`src/rtl/vending_credit_ctrl.sv`:
```
// ---------------------------------------------------------------------------
// vending_credit_ctrl
// Coin-credit controller for a four-item vending machine.  Sums the coins
// inserted each cycle into a saturating credit register, resolves purchase
// requests by fixed priority and, on request, pays the remaining credit back
// as a greedy sequence of change coins.
//
// Ports
//   clk                      : single clock, rising-edge active
//   reset                    : asynchronous reset, active low
//   penny/nickel/dime/quarter: coin inserted this cycle (1/5/10/25)
//   apple/banana/carrot/date : purchase request for items A/B/C/D
//   coin_return              : pay out all remaining credit as change
//   credit   [CREDIT_W-1:0]  : current credit balance (registered)
//   vend     [3:0]           : one-hot dispense pulse, bit0 = A .. bit3 = D
//   deny                     : purchase refused, insufficient credit (pulse)
//   ovf                      : coin sum clipped at CREDIT_MAX (pulse)
//   change_out [3:0]         : one-hot change coin, bit0 = penny .. bit3 = quarter
//   busy                     : high while paying out change
// ---------------------------------------------------------------------------
module vending_credit_ctrl #(
   parameter int CREDIT_W   = 8,
   parameter int CREDIT_MAX = 2**CREDIT_W - 1,
   parameter int PRICE_A    = 75,
   parameter int PRICE_B    = 20,
   parameter int PRICE_C    = 30,
   parameter int PRICE_D    = 40
) (
   input  logic                clk,
   input  logic                reset,
   input  logic                penny,
   input  logic                nickel,
   input  logic                dime,
   input  logic                quarter,
   input  logic                apple,
   input  logic                banana,
   input  logic                carrot,
   input  logic                date,
   input  logic                coin_return,
   output logic [CREDIT_W-1:0] credit,
   output logic [3:0]          vend,
   output logic                deny,
   output logic                ovf,
   output logic [3:0]          change_out,
   output logic                busy
);

   // Six extra bits leave room for the largest one-cycle coin total (41).
   localparam int SUM_W = CREDIT_W + 6;

   typedef enum logic [0:0] {
      ST_IDLE   = 1'b0,
      ST_CHANGE = 1'b1
   } state_t;

   state_t              r_state;
   logic [CREDIT_W-1:0] r_credit;
   logic [3:0]          r_vend;
   logic                r_deny;
   logic                r_ovf;
   logic [3:0]          r_change;
   logic                r_busy;

   state_t              w_state_n;
   logic [CREDIT_W-1:0] w_credit_n;
   logic [3:0]          w_vend_n;
   logic                w_deny_n;
   logic                w_ovf_n;
   logic [3:0]          w_change_n;

   logic [SUM_W-1:0]    w_sum;
   logic [CREDIT_W-1:0] w_post;
   logic                w_req;
   logic [3:0]          w_item_oh;
   logic [CREDIT_W-1:0] w_price;
   logic [CREDIT_W-1:0] w_coin_val;

   // Coin summation with saturation at CREDIT_MAX.
   always_comb begin
      w_sum = SUM_W'(r_credit)
            + (penny   ? SUM_W'(1)  : SUM_W'(0))
            + (nickel  ? SUM_W'(5)  : SUM_W'(0))
            + (dime    ? SUM_W'(10) : SUM_W'(0))
            + (quarter ? SUM_W'(25) : SUM_W'(0));
      if (w_sum > SUM_W'(CREDIT_MAX)) begin
         w_post  = CREDIT_W'(CREDIT_MAX);
         w_ovf_n = 1'b1;
      end else begin
         w_post  = w_sum[CREDIT_W-1:0];
         w_ovf_n = 1'b0;
      end
   end

   // Fixed-priority purchase selection: apple > banana > carrot > date.
   always_comb begin
      w_req     = 1'b1;
      w_item_oh = 4'b0000;
      w_price   = CREDIT_W'(0);
      if (apple) begin
         w_item_oh = 4'b0001;
         w_price   = CREDIT_W'(PRICE_A);
      end else if (banana) begin
         w_item_oh = 4'b0010;
         w_price   = CREDIT_W'(PRICE_B);
      end else if (carrot) begin
         w_item_oh = 4'b0100;
         w_price   = CREDIT_W'(PRICE_C);
      end else if (date) begin
         w_item_oh = 4'b1000;
         w_price   = CREDIT_W'(PRICE_D);
      end else begin
         w_req     = 1'b0;
      end
   end

   // Greedy change coin: largest denomination not exceeding the credit.
   always_comb begin
      if (r_credit >= CREDIT_W'(25)) begin
         w_coin_val = CREDIT_W'(25);
      end else if (r_credit >= CREDIT_W'(10)) begin
         w_coin_val = CREDIT_W'(10);
      end else if (r_credit >= CREDIT_W'(5)) begin
         w_coin_val = CREDIT_W'(5);
      end else if (r_credit >= CREDIT_W'(1)) begin
         w_coin_val = CREDIT_W'(1);
      end else begin
         w_coin_val = CREDIT_W'(0);
      end
   end

   // Next-state and next-output decode for the IDLE/CHANGE controller.
   always_comb begin
      w_state_n  = r_state;
      w_credit_n = r_credit;
      w_vend_n   = 4'b0000;
      w_deny_n   = 1'b0;
      w_change_n = 4'b0000;
      case (r_state)
         ST_IDLE: begin
            w_credit_n = w_post;
            if (w_req) begin
               // Purchase wins over coin_return in the same cycle.
               if (w_post >= w_price) begin
                  w_credit_n = w_post - w_price;
                  w_vend_n   = w_item_oh;
               end else begin
                  w_deny_n   = 1'b1;
               end
            end else if (coin_return && (w_post != CREDIT_W'(0))) begin
               w_state_n = ST_CHANGE;
            end else begin
               w_state_n = ST_IDLE;
            end
         end
         ST_CHANGE: begin
            // w_coin_val never exceeds r_credit, so this cannot wrap.
            w_credit_n = r_credit - w_coin_val;
            case (w_coin_val)
               CREDIT_W'(25): w_change_n = 4'b1000;
               CREDIT_W'(10): w_change_n = 4'b0100;
               CREDIT_W'(5):  w_change_n = 4'b0010;
               CREDIT_W'(1):  w_change_n = 4'b0001;
               default:       w_change_n = 4'b0000;
            endcase
            if (w_credit_n == CREDIT_W'(0)) begin
               w_state_n = ST_IDLE;
            end else begin
               w_state_n = ST_CHANGE;
            end
         end
         default: begin
            w_state_n  = ST_IDLE;
            w_credit_n = CREDIT_W'(0);
         end
      endcase
   end

   // State and registered outputs; overflow is only reported while coins count.
   always_ff @(posedge clk or negedge reset) begin
      if (!reset) begin
         r_state  <= ST_IDLE;
         r_credit <= CREDIT_W'(0);
         r_vend   <= 4'b0000;
         r_deny   <= 1'b0;
         r_ovf    <= 1'b0;
         r_change <= 4'b0000;
         r_busy   <= 1'b0;
      end else begin
         r_state  <= w_state_n;
         r_credit <= w_credit_n;
         r_vend   <= w_vend_n;
         r_deny   <= w_deny_n;
         r_ovf    <= (r_state == ST_IDLE) ? w_ovf_n : 1'b0;
         r_change <= w_change_n;
         r_busy   <= (w_state_n == ST_CHANGE);
      end
   end

   assign credit     = r_credit;
   assign vend       = r_vend;
   assign deny       = r_deny;
   assign ovf        = r_ovf;
   assign change_out = r_change;
   assign busy       = r_busy;

endmodule

```
`config.mk`:
```
export PLATFORM = asap7
export DESIGN_NAME = vending_credit_ctrl
export DESIGN_NICKNAME = d
export VERILOG_FILES = /design/src/rtl/vending_credit_ctrl.sv
export SDC_FILE = /design/constraint.sdc
export NUM_CORES = 1
export LEC_CHECK = 0
export ABC_AREA = 1
export BUFFER_PORTS_ARGS = -buffer_cell BUFx2_ASAP7_75t_R
export CELL_PAD_IN_SITES_DETAIL_PLACEMENT = 0
export CELL_PAD_IN_SITES_GLOBAL_PLACEMENT = 1
export CORE_ASPECT_RATIO = 0.7
export CORE_MARGIN = 1.2
export CORE_UTILIZATION = 25
export CORNER = TC
export CTS_CLUSTER_SIZE = 30
export DETAILED_ROUTE_END_ITERATION = 8
export PLACE_DENSITY_LB_ADDON = 0.08
export REMOVE_ABC_BUFFERS = 1
export SETUP_SLACK_MARGIN = 5.0
export SLEW_MARGIN = 5
export SYNTH_ARGS = -nofsm -noshare
export SYNTH_HDL_FRONTEND = slang
export SYNTH_SLANG_ARGS = --single-unit
```
`constraint.sdc`:
```
# times in ps, capacitances in fF
create_clock -name clk -period 1320 [get_ports clk]
set_input_delay 264 -clock clk [delete_from_list [all_inputs] [get_ports clk]]
set_output_delay 264 -clock clk [all_outputs]
set_load 0.5 [all_outputs]
```
Yosys cells after proc, flatten, opt, wreduce, memory -nomap -nowiden

Index checks and enable logic that the tools add are counted.

Bits in writable memories: 0
Register bits: 19
Memory bits (read-only): 0
Memories kept: 0
Bits of input ports: 11
Logic and storage cells: 64
Bits in latches: 0
Output and inout port bits: 19

$lt $le $gt $ge: 6
Eq/ne operators: 4
Multiplexer cells: 38
Bitwise gates (word level): 1
Add/subtract/negate cells: 6
Shifts and indexed selects: 0
$mul: 0
Reduce and logical (&&, ||, !) cells: 3
Div/mod/pow operators: 0

Operators with widths:

| operator              | number |
|---|---|
| $mux W4               | 10 |
| $mux W8               | 3 |
| $mux W6               | 3 |
| $pmux W4 S4           | 1 |
| $pmux W8 S2           | 1 |
| $sub A8 B8 Y8         | 2 |
| $mux W1               | 14 |
| $add A11 B5 Y12       | 1 |
| $gt A12 B8 Y1 const B | 1 |
| $add A10 B4 Y11       | 1 |
| $add A9 B3 Y10        | 1 |
| $mux W5               | 2 |
| $add A8 B1 Y9         | 1 |
| $eq A8 B1 Y1 const B  | 1 |
| $eq A8 B3 Y1 const B  | 1 |
| $eq A8 B4 Y1 const B  | 1 |
| $eq A8 B5 Y1 const B  | 1 |
| $ge A8 B1 Y1 const B  | 1 |
| $ge A8 B3 Y1 const B  | 1 |
| $ge A8 B4 Y1 const B  | 1 |
| $ge A8 B5 Y1 const B  | 1 |
| $ge A8 B8 Y1          | 1 |
| $logic_not A8 Y1      | 1 |
| $reduce_bool A8 Y1    | 1 |
| other kinds (5)       | 6 |

Longest topological paths before layout

Gate-level depths: netlist (run 1).

Depth after elaboration: 12
Mapped depth: 20
Gate-level depth less buffers: 20

Worst setup path after synthesis (run 1)

OpenSTA, ideal clock, no wires.

Kind: input-to-reg
Start point: in nickel
End point: reg r_credit[6], in the netlist credit[6]
Data arrival time: 732.5 ps
Setup slack: 566.7 ps
Stages on the path: 19
Path buffers: 0
Path through: INVx2 > FAx1 > AND2x2 > INVx1 > FAx1 > INVx1 > AOI21x1 > NAND2x1 > AOI21x1 > NAND2x2 > NAND2x1 > XNOR2x2 > NAND2x1 > OAI21x1 > AOI21x1 > NAND2x2 > NOR2x2 > NAND2x1 > NAND2x2

Cells in the longest elaborated chain, start to end: 10

Ends and longest elaborated chain:

| element                                              | line     | RTL |
|---|---|---|
| from (decl)                                          | 32       | `input logic nickel,` |
| $mux W3 (*)                                          | 82       | `+ (nickel ? SUM_W'(5) : SUM_W'(0))` |
| $add A9 B3 Y10 (*)                                   | 82       |  |
| $add A10 B4 Y11 (*)                                  | 83       | `+ (dime ? SUM_W'(10) : SUM_W'(0))` |
| $add A11 B5 Y12 (*)                                  | 84       | `+ (quarter ? SUM_W'(25) : SUM_W'(0));` |
| $gt A12 B8 Y1                                        | 85       | `if (w_sum > SUM_W'(CREDIT_MAX)) begin` |
| $mux W8 (*)                                          | 85       |  |
| $sub A8 B8 Y8 / $ge A8 B8 Y1 (equally long branches) | 144, 143 |  |
| $mux W8                                              | 143      | `if (w_post >= w_price) begin` |
| $mux W8 (*)                                          | 141      | `if (w_req) begin` |
| $pmux W8 S2 (*)                                      | 138      | `case (r_state)` |
| via w_credit_n[6]                                    | 65       | `logic [CREDIT_W-1:0] w_credit_n;` |
| to (signal assigned)                                 | 190      | `r_credit <= w_credit_n;` |
| to (decl)                                            | 57       | `logic [CREDIT_W-1:0] r_credit;` |

The timed path passes the listed nets; every way through them passes the cells marked *.

Worst setup path in the final report (run 1)

Ends and elaborated chain as after synthesis.

==> summary by stage, run 1 <==
Status
The flow ran to the end, and the final reports show no timing, DRC or antenna violations.

Timing
After layout, the minimum clock period comes to 770.5 ps. The max-slew violation total from the final report is 0. The worst slew margin relative to its limit is 43.32%. The share of the cycle needed by the critical path after routing is 58.37%. The final count of hold timing violations was 0. The slew of the pin with the lowest slew margin is 181.4 ps. The aggregate negative setup slack is 0 ps. Between clock sinks in the finished design, the worst skew comes to 2.733 ps. Derived from the worst setup path, the maximum achievable clock frequency is 1298 MHz. Setup violations remaining at the end of the flow were counted as 0. Setup repair after global routing left no endpoint under its margin.

CTS
The deepest clock path buffer count is 2. The total CTS buffers is 3. After clock tree synthesis, the clock-pin slew on the worst setup and hold paths is 23 ps. TritonCTS built the clock tree.

The number of setup buffers added after CTS is 0. CTS built an H-tree with a depth of 1. The tree is rooted in a BUFx4_ASAP7_75t_R.

The post-cts repair resize count is 0. The total of hold buffers inserted after clock tree synthesis is 0. The number of clock sinks seen by CTS is 19. The clock reaches the later pin of the worst-skew pair after 52 ps.

Routing
The number of detailed-routing iterations run before antenna repair is 3. The routed via count divided by cell count is 5.898. The mean routed wirelength per cell is 1.860 um. The post-route M2 wirelength is 398 um. The final layout contains routed wiring with a total length of 781 um. Summed over all nets, wire length on M4 after detailed routing comes to 29 um. The total length of routed M3 wires is 335 um. For this block, the initial DRC count from the detailed router was 31.

The final antenna-violating net count is 0. For this run, design rule violations remaining after detail routing come to 0. The overall via count from detail_route is 2,477.

Floorplanning
The floorplan row count is 36. The die boundary width is 16.54 um. The total area inside the core boundary comes to 137.0 um^2. In this run the count of I/O pins placed on the die edge is 30. The total die area is 203.5 um^2.

The die is 12.30 um tall. The initial utilization of the core area, before any placement, comes to 25.55%.

Place
The congestion estimate from routability-driven global placement came to 0.5471. After legalization and detailed placement, the total HPWL measured 688.1 um. The total placed instance area is 39.06 um^2. The number of buffers added on ports is 29.

Worst hold path
The number of stages on the worst hold path is 2. The worst hold path belongs to the class flip-flop to flip-flop.

Yosys
For this run, the leading register cell type out of synthesis is DFFASRHQNx1_ASAP7_75t_R. The mapped netlist covers 35.01 um^2. The number of warning messages in the yosys log is 1. For this run, asynchronously set or reset flops after synthesis account for 100.0%. The count of different cell masters after synthesis is 36. For this run, the register share of the synthesized area comes to 20.57%. The mean area per synthesized cell is 0.1148 um^2. Synthesis inferred 19 register bits. After technology mapping, the gate count stands at 305.

Layout
The post-route netlist has 26.72% of its cells at a drive strength greater than 1. The number of antenna diodes in the final layout is 0. The final design area excluding fillers is 39.44 um^2. Compared with the post-synthesis result, the final layout area differs by 12.66%. The number of nets in the layout is 365.

Worst setup path
The arrival time of the worst setup path is 806 ps. The worst setup path is of the input pin to flip-flop kind. The worst setup path is captured at a flip-flop. The kind of start point of the critical path is an input pin. The worst register-to-register path has a depth of 18. The critical path required time is 1356 ps. The largest driver fanout on the critical path is 7.

Global routing
The all-layer global routing usage is 4.778%. The first-pass GRT wire length is 1.240 mm. The maximum number of pins on one net before global-route repair is 20.

The via count of the first global-routing pass was 2,350. Global routing finished with a remaining overflow of 0.

Flow run
The tool flagged a number of max-cap violations equal to 0.
## path summary, 6_finish.rpt
| path | startpoint | to | slack (ps) |
|---|---|---|---|
| worst max-delay path | nickel | credit[6] | 549 |
| worst min-delay path | credit[7] | credit[7] | 100 |
| worst max register to register | credit[0] | credit[6] | 717 |
| worst min register to register | credit[7] | credit[7] | 100 |
| max in group asynchronous | reset | credit[2] | 1079 |
| min in group asynchronous | reset | change_out[1] | 219 |
## area by class of cell
type | instances | area (um^2)
sequential | 19 | 7.203
tie | 19 | 0.8311
timing repair buffer | 29 | 2.114
multi-input combinational | 213 | 23.75
inverter | 64 | 3.062
fill | 680 | 97.55
tap | 72 | 2.100
clock buffer | 4 | 0.3791
## metal layers
metal	track usage [%]	vias up	part of all wire (%)
M1	-	1001	-
M2	13.06	1375	51
M3	8.518	80	43
M4	0.5112	21	3.7
M5	1.058	0	2.2
M6	0	0	0
M7	0	-	0
## through the flow
| stage | setup slack [ps] | hold slack, ps | cells | util, % |
|---|---|---|---|---|
| floorplan | 566.7 | 85.28 | 315 | - |
| global placement | 504.8 | 103.1 | 416 | 28.51 |
| detailed placement | 491.8 | 99.36 | 416 | 28.51 |
| CTS | 550.8 | 99.35 | 420 | 28.79 |
| global route | 515.4 | 106.3 | 420 | 28.79 |
| finish | 549.5 | 100.2 | 420 | 28.79 |
## layout by cell type, fill, tap and decap left out, drive strengths merged, types with 2 or more instances in the layout
cell / n
FA: 5
XNOR2: 4
AO21: 13
OR3: 4
AOI21: 29
AND5: 2
NOR2: 32
AND2: 14
OAI21: 27
OR2: 4
NAND3: 4
BUF: 33
AND3: 7
NAND2: 39
INV: 64
DFFASRHQN: 19
TIEHI: 19
AND4: 2
XOR2: 21
## registers in the layout, summed over array words and instances, names as in the netlist
register / cells
busy: 1
change_out: 4
credit: 8
deny: 1
ovf: 1
vend: 4
## cell usage after synthesis, types with 2 or more instances
library cell              n  area (um^2)
AND2x2_ASAP7_75t_R       14        1.225
AOI21x1_ASAP7_75t_R      29        3.383
AND3x1_ASAP7_75t_R        7       0.6124
AO21x1_ASAP7_75t_R       13        1.137
XOR2x2_ASAP7_75t_R       18        2.887
NAND3x1_ASAP7_75t_R       4       0.6415
BUFx2_ASAP7_75t_R         2       0.1458
INVx3_ASAP7_75t_R         3       0.2187
AND5x1_ASAP7_75t_R        2       0.2333
XOR2x1_ASAP7_75t_R        3       0.5249
DFFASRHQNx1_ASAP7_75t_R  19        7.203
XNOR2x2_ASAP7_75t_R       4       0.6415
NOR2x1_ASAP7_75t_R       31        2.712
OAI21x1_ASAP7_75t_R      27        3.149
OR2x2_ASAP7_75t_R         4       0.3499
BUFx6f_ASAP7_75t_R        4       0.5832
NAND2x1_ASAP7_75t_R      33        2.887
NAND2x2_ASAP7_75t_R       6       0.8748
INVx2_ASAP7_75t_R         5       0.2916
INVx1_ASAP7_75t_R        54        2.362
FAx1_ASAP7_75t_R          5        1.021
OR3x1_ASAP7_75t_R         4       0.3499
## critical path: stages
cell                 delay, ps
BUFx2_ASAP7_75t_R           25
INVx2_ASAP7_75t_R           22
FAx1_ASAP7_75t_R            65
AND2x2_ASAP7_75t_R          33
INVx1_ASAP7_75t_R           11
FAx1_ASAP7_75t_R            39
INVx1_ASAP7_75t_R           21
AOI21x1_ASAP7_75t_R         22
NAND2x1_ASAP7_75t_R         14
AOI21x1_ASAP7_75t_R         42
NAND2x2_ASAP7_75t_R         32
NAND2x1_ASAP7_75t_R         33
XNOR2x2_ASAP7_75t_R         45
NAND2x1_ASAP7_75t_R         14
OAI21x1_ASAP7_75t_R         13
AOI21x1_ASAP7_75t_R         30
NAND2x2_ASAP7_75t_R         28
NOR2x2_ASAP7_75t_R          20
NAND2x1_ASAP7_75t_R         16
NAND2x2_ASAP7_75t_R         14
## cell families after synthesis
group,Yosys count,synth area share (%)
other cells,1,0.1249
fa+ha+maj,6,3.290
compound gates,73,23.37
flops,19,20.57
simple gates,109,29.61
xor+xnor,25,11.58
buf+inv,72,11.45
Power of run 1 is left out: the tool's default activity adds up to more than one toggle a clock period on the data nets, which glitch-free logic cannot reach.
==> run 2, diff against run 1 <==
- clock period: 1320 -> 780 ps (I/O delays scaled with it)
==> run 2 against run 1 <==
Effect of this change: core utilization rose by 0.064 points; register-to-register slack got worse by 540 ps; via count rose by 1.7%; final area rose by 0.22%; count of clock-buffer cells in the layout did not move; sequential share of layout area barely moved; critical path type unchanged.
==> summary by stage, run 2 (synthesis results as in run 1) <==
Status
The flow ran to the end, and the final reports show no timing, DRC or antenna violations.

CTS
The total of hold buffers inserted after clock tree synthesis is 0 (unchanged). The clock-pin slew of the registers on the worst-case setup and hold paths was 23 ps (about the same). The cell at the root of the clock tree is BUFx4_ASAP7_75t_R. The deepest clock path buffer count came to 2 (unchanged). TritonCTS built the clock tree. The total CTS buffers is 3 (unchanged).

The post-cts repair resize count is 0 (unchanged). The number of setup buffers added after CTS was 0 (unchanged). The clock insertion delay at the later pin of the skew report is 52 ps (about the same).

The number of levels in the clock H-tree was 1 (unchanged). The number of clock sinks seen by CTS is 19 (unchanged).

Global routing
The leftover overflow at the end of global routing is 0 (unchanged). In this run the most used layer during global routing was M2. The first-pass GRT wire length was 1.210 mm (-2.4%).

The M2 capacity usage during global routing came to 12.58% (-0.48 points). The M3 usage is 8.397% (-0.12 points). The maximum number of pins on one net before global-route repair was 20 (unchanged). The M4 global-route usage came to 0.4922% (-0.019 points). The via count of the first global-routing pass is 2,307 (-1.8%). The all-layer global routing usage is 4.672% (-0.11 points).

Routing
The DRC violation count after routing is 0 (unchanged). The final wirelength is 777 um (-0.51%). The routed via count divided by cell count came to 5.986 (+1.5%).

The number of DRC violations after detailed-routing iteration 0 is 35 (+13%). The number of detailed-routing iterations run before antenna repair is 2 (-1). The overall via count from detail_route is 2,520 (+1.7%). The mean routed wirelength per cell is 1.846 um (-0.75%). The final antenna-violating net count is 0 (unchanged).

Floorplanning
The area of the core was 137.0 um^2 (unchanged). The floorplan row count came to 36 (unchanged). The initial standard-cell utilization of the core is 25.55% (unchanged). The I/O pin count came to 30 (unchanged). The die extent in y was 12.30 um (unchanged). The die boundary width is 16.54 um (unchanged).

The total die area is 203.5 um^2 (unchanged).

Timing
The minimum clock period is 663.7 ps. The final count of hold timing violations came to 0 (unchanged). The achievable clock frequency is 1507 MHz. The slew of the pin with the lowest slew margin is 179.9 ps (-1.443 ps).

The max-slew violation total from the final report was 0 (unchanged). Setup repair after global routing left no endpoint under its margin. In the finished design, the share of the clock period the worst path needs comes to 85.09%.

The worst clock skew on the final layout was 2.644 ps (-0.08930 ps). The aggregate negative setup slack came to 0 ps (unchanged). The worst slew margin relative to its limit is 43.78% (+0.45 points). The number of failing setup endpoints in the final timing report is 0 (unchanged).

Worst setup path
The worst setup path is captured at a flip-flop. The worst setup slack for register-to-register paths is 176 ps (-541 ps). The critical path is of the input pin to flip-flop type.

The critical path required time was 816 ps (-540 ps). The largest driver fanout on the critical path came to 7 (unchanged). The arrival time of the worst setup path was 700 ps (-107 ps). The kind of start point of the critical path is an input pin.

Layout
The number of nets in the layout is 366 (+0.27%). Leaving out fill and tap cells, the most frequent cells in the layout are INVx1_ASAP7_75t_R (54), NAND2x1_ASAP7_75t_R (33), NOR2x1_ASAP7_75t_R (31). The antenna diode count is 0 (unchanged).

The filler cell count in the final layout is 701 (+3.1%). The number of flip-flops under the largest register name came to 8 (unchanged). The share of cells above drive strength 1 is 26.93% (+0.21 points). The relative area change from synthesis to final layout is 12.91%. The library cell used most frequently in the layout, excluding fill and tap cells, is INVx1_ASAP7_75t_R.

Place
The HPWL reported at the end of detailed placement is 685.6 um (-0.36%). The number of buffers added on ports is 29 (unchanged). The final weighted congestion in routability-driven placement was 0.5473 (about the same).

Worst hold path
The worst hold path class is flip-flop to flip-flop.

Flow run
The number of maximum-capacitance constraint violations was 0 (unchanged).
[run 2: changes by cell type in the layout (fill, tap and decap cells not counted)]
cell	change
BUFx3_ASAP7_75t_R	+1
[run 2: final timing paths]
| kind | startpoint | to | depth (start not counted) |
|---|---|---|---|
| worst max-delay path | nickel | credit[6] | 20 |
| worst min-delay path | credit[7] | credit[7] | 2 |
| worst max register to register | credit[0] | credit[6] | 18 |
| worst min register to register | credit[7] | credit[7] | 2 |
| max in group asynchronous | reset | vend[2] | 1 |
| min in group asynchronous | reset | change_out[1] | 1 |
[run 2: through the flow]
| step | hold WS (ps) | std cells | instance area, um^2 | utilization, % | setup slack [ps] |
|---|---|---|---|---|---|
| after floorplan | 85.28 | 315 | 34.85 | - | 134.7 |
| final | 104.7 | 421 | 39.53 | 28.85 | 116.3 |
| after CTS | 102.4 | 421 | 39.53 | 28.85 | 117.9 |
| after detailed placement | 102.6 | 417 | 39.15 | 28.58 | 59.64 |
| after global placement | 103.1 | 417 | 39.15 | 28.58 | 72.64 |
| after global routing | 105.4 | 421 | 39.53 | 28.85 | 84.98 |
[run 2: per-layer routing]
layer | wire length, um | vias up
M2 | 393 | 1405
M4 | 25 | 25
M3 | 337 | 88
M5 | 20 | 0
M6 | 0 | 0
M7 | 0 | -
M1 | - | 1002
[run 2: critical path: stages]
cell and delay (ps):
BUFx2_ASAP7_75t_R 25, INVx2_ASAP7_75t_R 21, FAx1_ASAP7_75t_R 66, AND2x2_ASAP7_75t_R 33
INVx1_ASAP7_75t_R 12, FAx1_ASAP7_75t_R 40, INVx1_ASAP7_75t_R 21, AOI21x1_ASAP7_75t_R 22
NAND2x1_ASAP7_75t_R 13, AOI21x1_ASAP7_75t_R 41, NAND2x2_ASAP7_75t_R 32, NAND2x1_ASAP7_75t_R 33
XNOR2x2_ASAP7_75t_R 45, NAND2x1_ASAP7_75t_R 14, OAI21x1_ASAP7_75t_R 13, AOI21x1_ASAP7_75t_R 30
NAND2x2_ASAP7_75t_R 28, NOR2x2_ASAP7_75t_R 20, NAND2x1_ASAP7_75t_R 16, NAND2x2_ASAP7_75t_R 14
[run 2: final cells by class]
class / instances / area (um^2) / share of cell area [%]
multi-input cells: 213 / 23.75 / 60.09
flip-flops and latches: 19 / 7.203 / 18.22
inverters: 64 / 3.062 / 7.746
repair buffers: 30 / 2.202 / 5.570
well taps: 72 / 2.100 / 5.312
tie cells: 19 / 0.8311 / 2.103
clock buffers: 4 / 0.3791 / 0.9591
Power of run 2 is left out for the same reason.
==> run 3, diff against run 2 <==
- CORE_ASPECT_RATIO: 0.7 -> 1.2
==> run 3 against run 2 <==
Effect of this change: die area decreased by 0.33%; global-route usage increased by 0.21 points; count of clock-buffer cells in the layout unchanged; final area increased by 2.0%; clock skew increased by 0.50 ps; non-clock buffer count unchanged; via count decreased by 3.8%; core utilization increased by 0.70 points; sequential cell count unchanged; sequential share of layout area decreased by 0.35 points; critical path depth unchanged; critical endpoint unchanged.
==> summary by stage, run 3 (synthesis results as in run 1) <==
CTS
The deepest clock path buffer count is 2 (unchanged). The clock-pin slew of the registers on the worst-case setup and hold paths was 23 ps (about the same). The number of clock sinks seen by CTS came to 19 (unchanged). The TritonCTS clock tree is built. The post-cts repair resize count came to 0 (unchanged). The total of hold buffers inserted after clock tree synthesis came to 0 (unchanged). The total CTS buffers is 3 (unchanged). The number of levels in the clock H-tree is 1 (unchanged). The number of setup buffers added after CTS came to 0 (unchanged). The clock insertion delay at the later pin of the skew report came to 52 ps (about the same).

The cell at the root of the clock tree is BUFx4_ASAP7_75t_R.

Global routing
The all-layer global routing usage is 4.885% (+0.21 points). The first-pass GRT wire length is 1.244 mm (+2.8%). The via count of the first global-routing pass is 2,348 (+1.8%). The leftover overflow at the end of global routing is 0 (unchanged). The maximum number of pins on one net before global-route repair is 20 (unchanged).

Routing
The overall via count from detail_route was 2,425 (-3.8%). The DRC violation count after routing was 0 (unchanged). The final antenna-violating net count is 0 (unchanged). The number of DRC violations after detailed-routing iteration 0 came to 21 (-40%). The number of detailed-routing iterations run before antenna repair is 3 (+1). The mean routed wirelength per cell was 1.790 um (-3.0%). The routed via count divided by cell count was 5.474 (-8.5%). The final wirelength was 793 um (+2.1%).

Timing
Setup repair after global routing left no endpoint under its margin. The worst slew margin relative to its limit came to 45.08% (+1.3 points). The number of failing setup endpoints in the final timing report is 0 (unchanged).

The final count of hold timing violations is 0 (unchanged). The slew of the pin with the lowest slew margin is 175.7 ps (-4.189 ps). The aggregate negative setup slack was 0 ps (unchanged). The minimum clock period is 661.8 ps (-1.954 ps). The achievable clock frequency is 1511 MHz (+0.30%). The worst clock skew on the final layout was 3.145 ps (+0.5014 ps). The max-slew violation total from the final report was 0 (unchanged). The share of the cycle needed by the critical path after routing is 84.84% (-0.25 points).

Place
The number of buffers added on ports was 29 (unchanged). The total placed instance area came to 39.79 um^2 (+1.6%). The HPWL reported at the end of detailed placement was 706.3 um (+3.0%).

The final weighted congestion in routability-driven placement is 0.5447 (-0.48%).

Worst setup path
The largest incremental delay on the critical path was 65 ps (about the same). Among the stages of the critical path, the cell type that occurs most often is NAND2x1_ASAP7_75t_R. Traced cell by cell, the critical path runs through BUFx2, INVx2, FAx1, AND2x2, INVx1, FAx1, INVx1, AOI21x1, NAND2x1, AOI21x1, NAND2x2, NAND2x1, XNOR2x2, NAND2x1, OAI21x1, AOI21x1, NAND2x2, NOR2x2, NAND2x1, NAND2x2. The largest driver fanout on the critical path is 7 (unchanged). The kind of start point of the critical path is an input pin. The critical path required time was 814 ps (-2 ps). The arrival time of the worst setup path was 696 ps (-4 ps). The sum of buffers and inverters on the critical path was 4 (unchanged). The cell with the biggest individual delay on the critical path is FAx1_ASAP7_75t_R.

STA classifies the critical path endpoint as a flip-flop. The worst setup path is of the input pin to flip-flop kind. The top cell family by delay on the critical path is simple AND/OR/NAND/NOR gates.

Layout
The number of nets in the layout is 366 (unchanged). The relative area change from synthesis to final layout is 15.12%. The share of the core filled with cells in the final layout came to 29.55% (+0.70 points).

Leaving out fill and tap cells, the most frequent cell in the layout is INVx1_ASAP7_75t_R. The antenna diode count is 0 (unchanged). The filler cell count in the final layout is 699 (-0.29%).

The number of flip-flops under the largest register name is 8 (unchanged). The area of the multi-input gates was 23.75 um^2 (unchanged). The library cells used most frequently in the layout, excluding fill and tap cells, are INVx1_ASAP7_75t_R (54), NAND2x1_ASAP7_75t_R (33), NOR2x1_ASAP7_75t_R (31).

The share of cells above drive strength 1 is 26.93% (unchanged). The final design area excluding fillers is 40.30 um^2 (+2.0%). The combined flip-flop and latch cell area is 7.203 um^2 (unchanged).

Status
The run finished with clean final reports.

Floorplanning
The die boundary width was 13.20 um (-20%). The total die area is 202.8 um^2 (-0.33%). The area of the core was 136.4 um^2 (-0.46%). The floorplan row count is 47 (+31%).

The I/O pin count came to 30 (unchanged). The die extent in y is 15.36 um (+25%). The initial standard-cell utilization of the core came to 25.67% (+0.12 points).

Worst hold path
The worst hold path class is flip-flop to flip-flop.

Flow run
The number of maximum-capacitance constraint violations was 0 (unchanged).
-- run 3: metal layers --
metal	routed length [um]	vias to the layer above	track usage [%]
M1	-	1004	-
M2	332	1354	10.54
M3	425	53	11.08
M4	24	14	0.9992
M5	11	0	0.6710
M6	0	0	0
M7	0	-	0
-- run 3: path summary, 6_finish.rpt --
kind,start,end,slack (ps),cells past startpoint
worst max register to register,credit[0],credit[6],179,18
worst min register to register,credit[7],credit[7],97,2
max in group asynchronous,reset,credit[6],646,1
min in group asynchronous,reset,change_out[0],110,1
worst min-delay path,credit[7],credit[7],97,2
worst max-delay path,nickel,credit[6],118,20
-- run 3: tightest hold or removal path: cells and delay by family (launching register included) --
kind / cells / cell delay [ps]
flip-flops: 1 / 74
AND/OR/NAND/NOR: 1 / 17
AO/OA/AOI/OAI: 1 / 23
-- run 3: metrics by stage --
step	hold WS (ps)	std cells	setup slack, ps
after floorplan	85.28	315	134.7
after global placement	98.46	439	71.25
after detailed placement	98.84	439	64.41
after CTS	98.15	443	120.4
after global routing	102.3	443	94.84
final	96.97	443	118.2
-- run 3: area by class of cell --
cell class                      count  share of cell area, %
Multi-Input combinational cell    213                  58.94
Tie cell                           19                  2.062
Sequential cell                    19                  17.87
Timing Repair Buffer               30                  5.463
Tap cell                           94                  6.802
Clock buffer                        4                  1.266
Inverter                           64                  7.598
Power of run 3 is left out for the same reason.
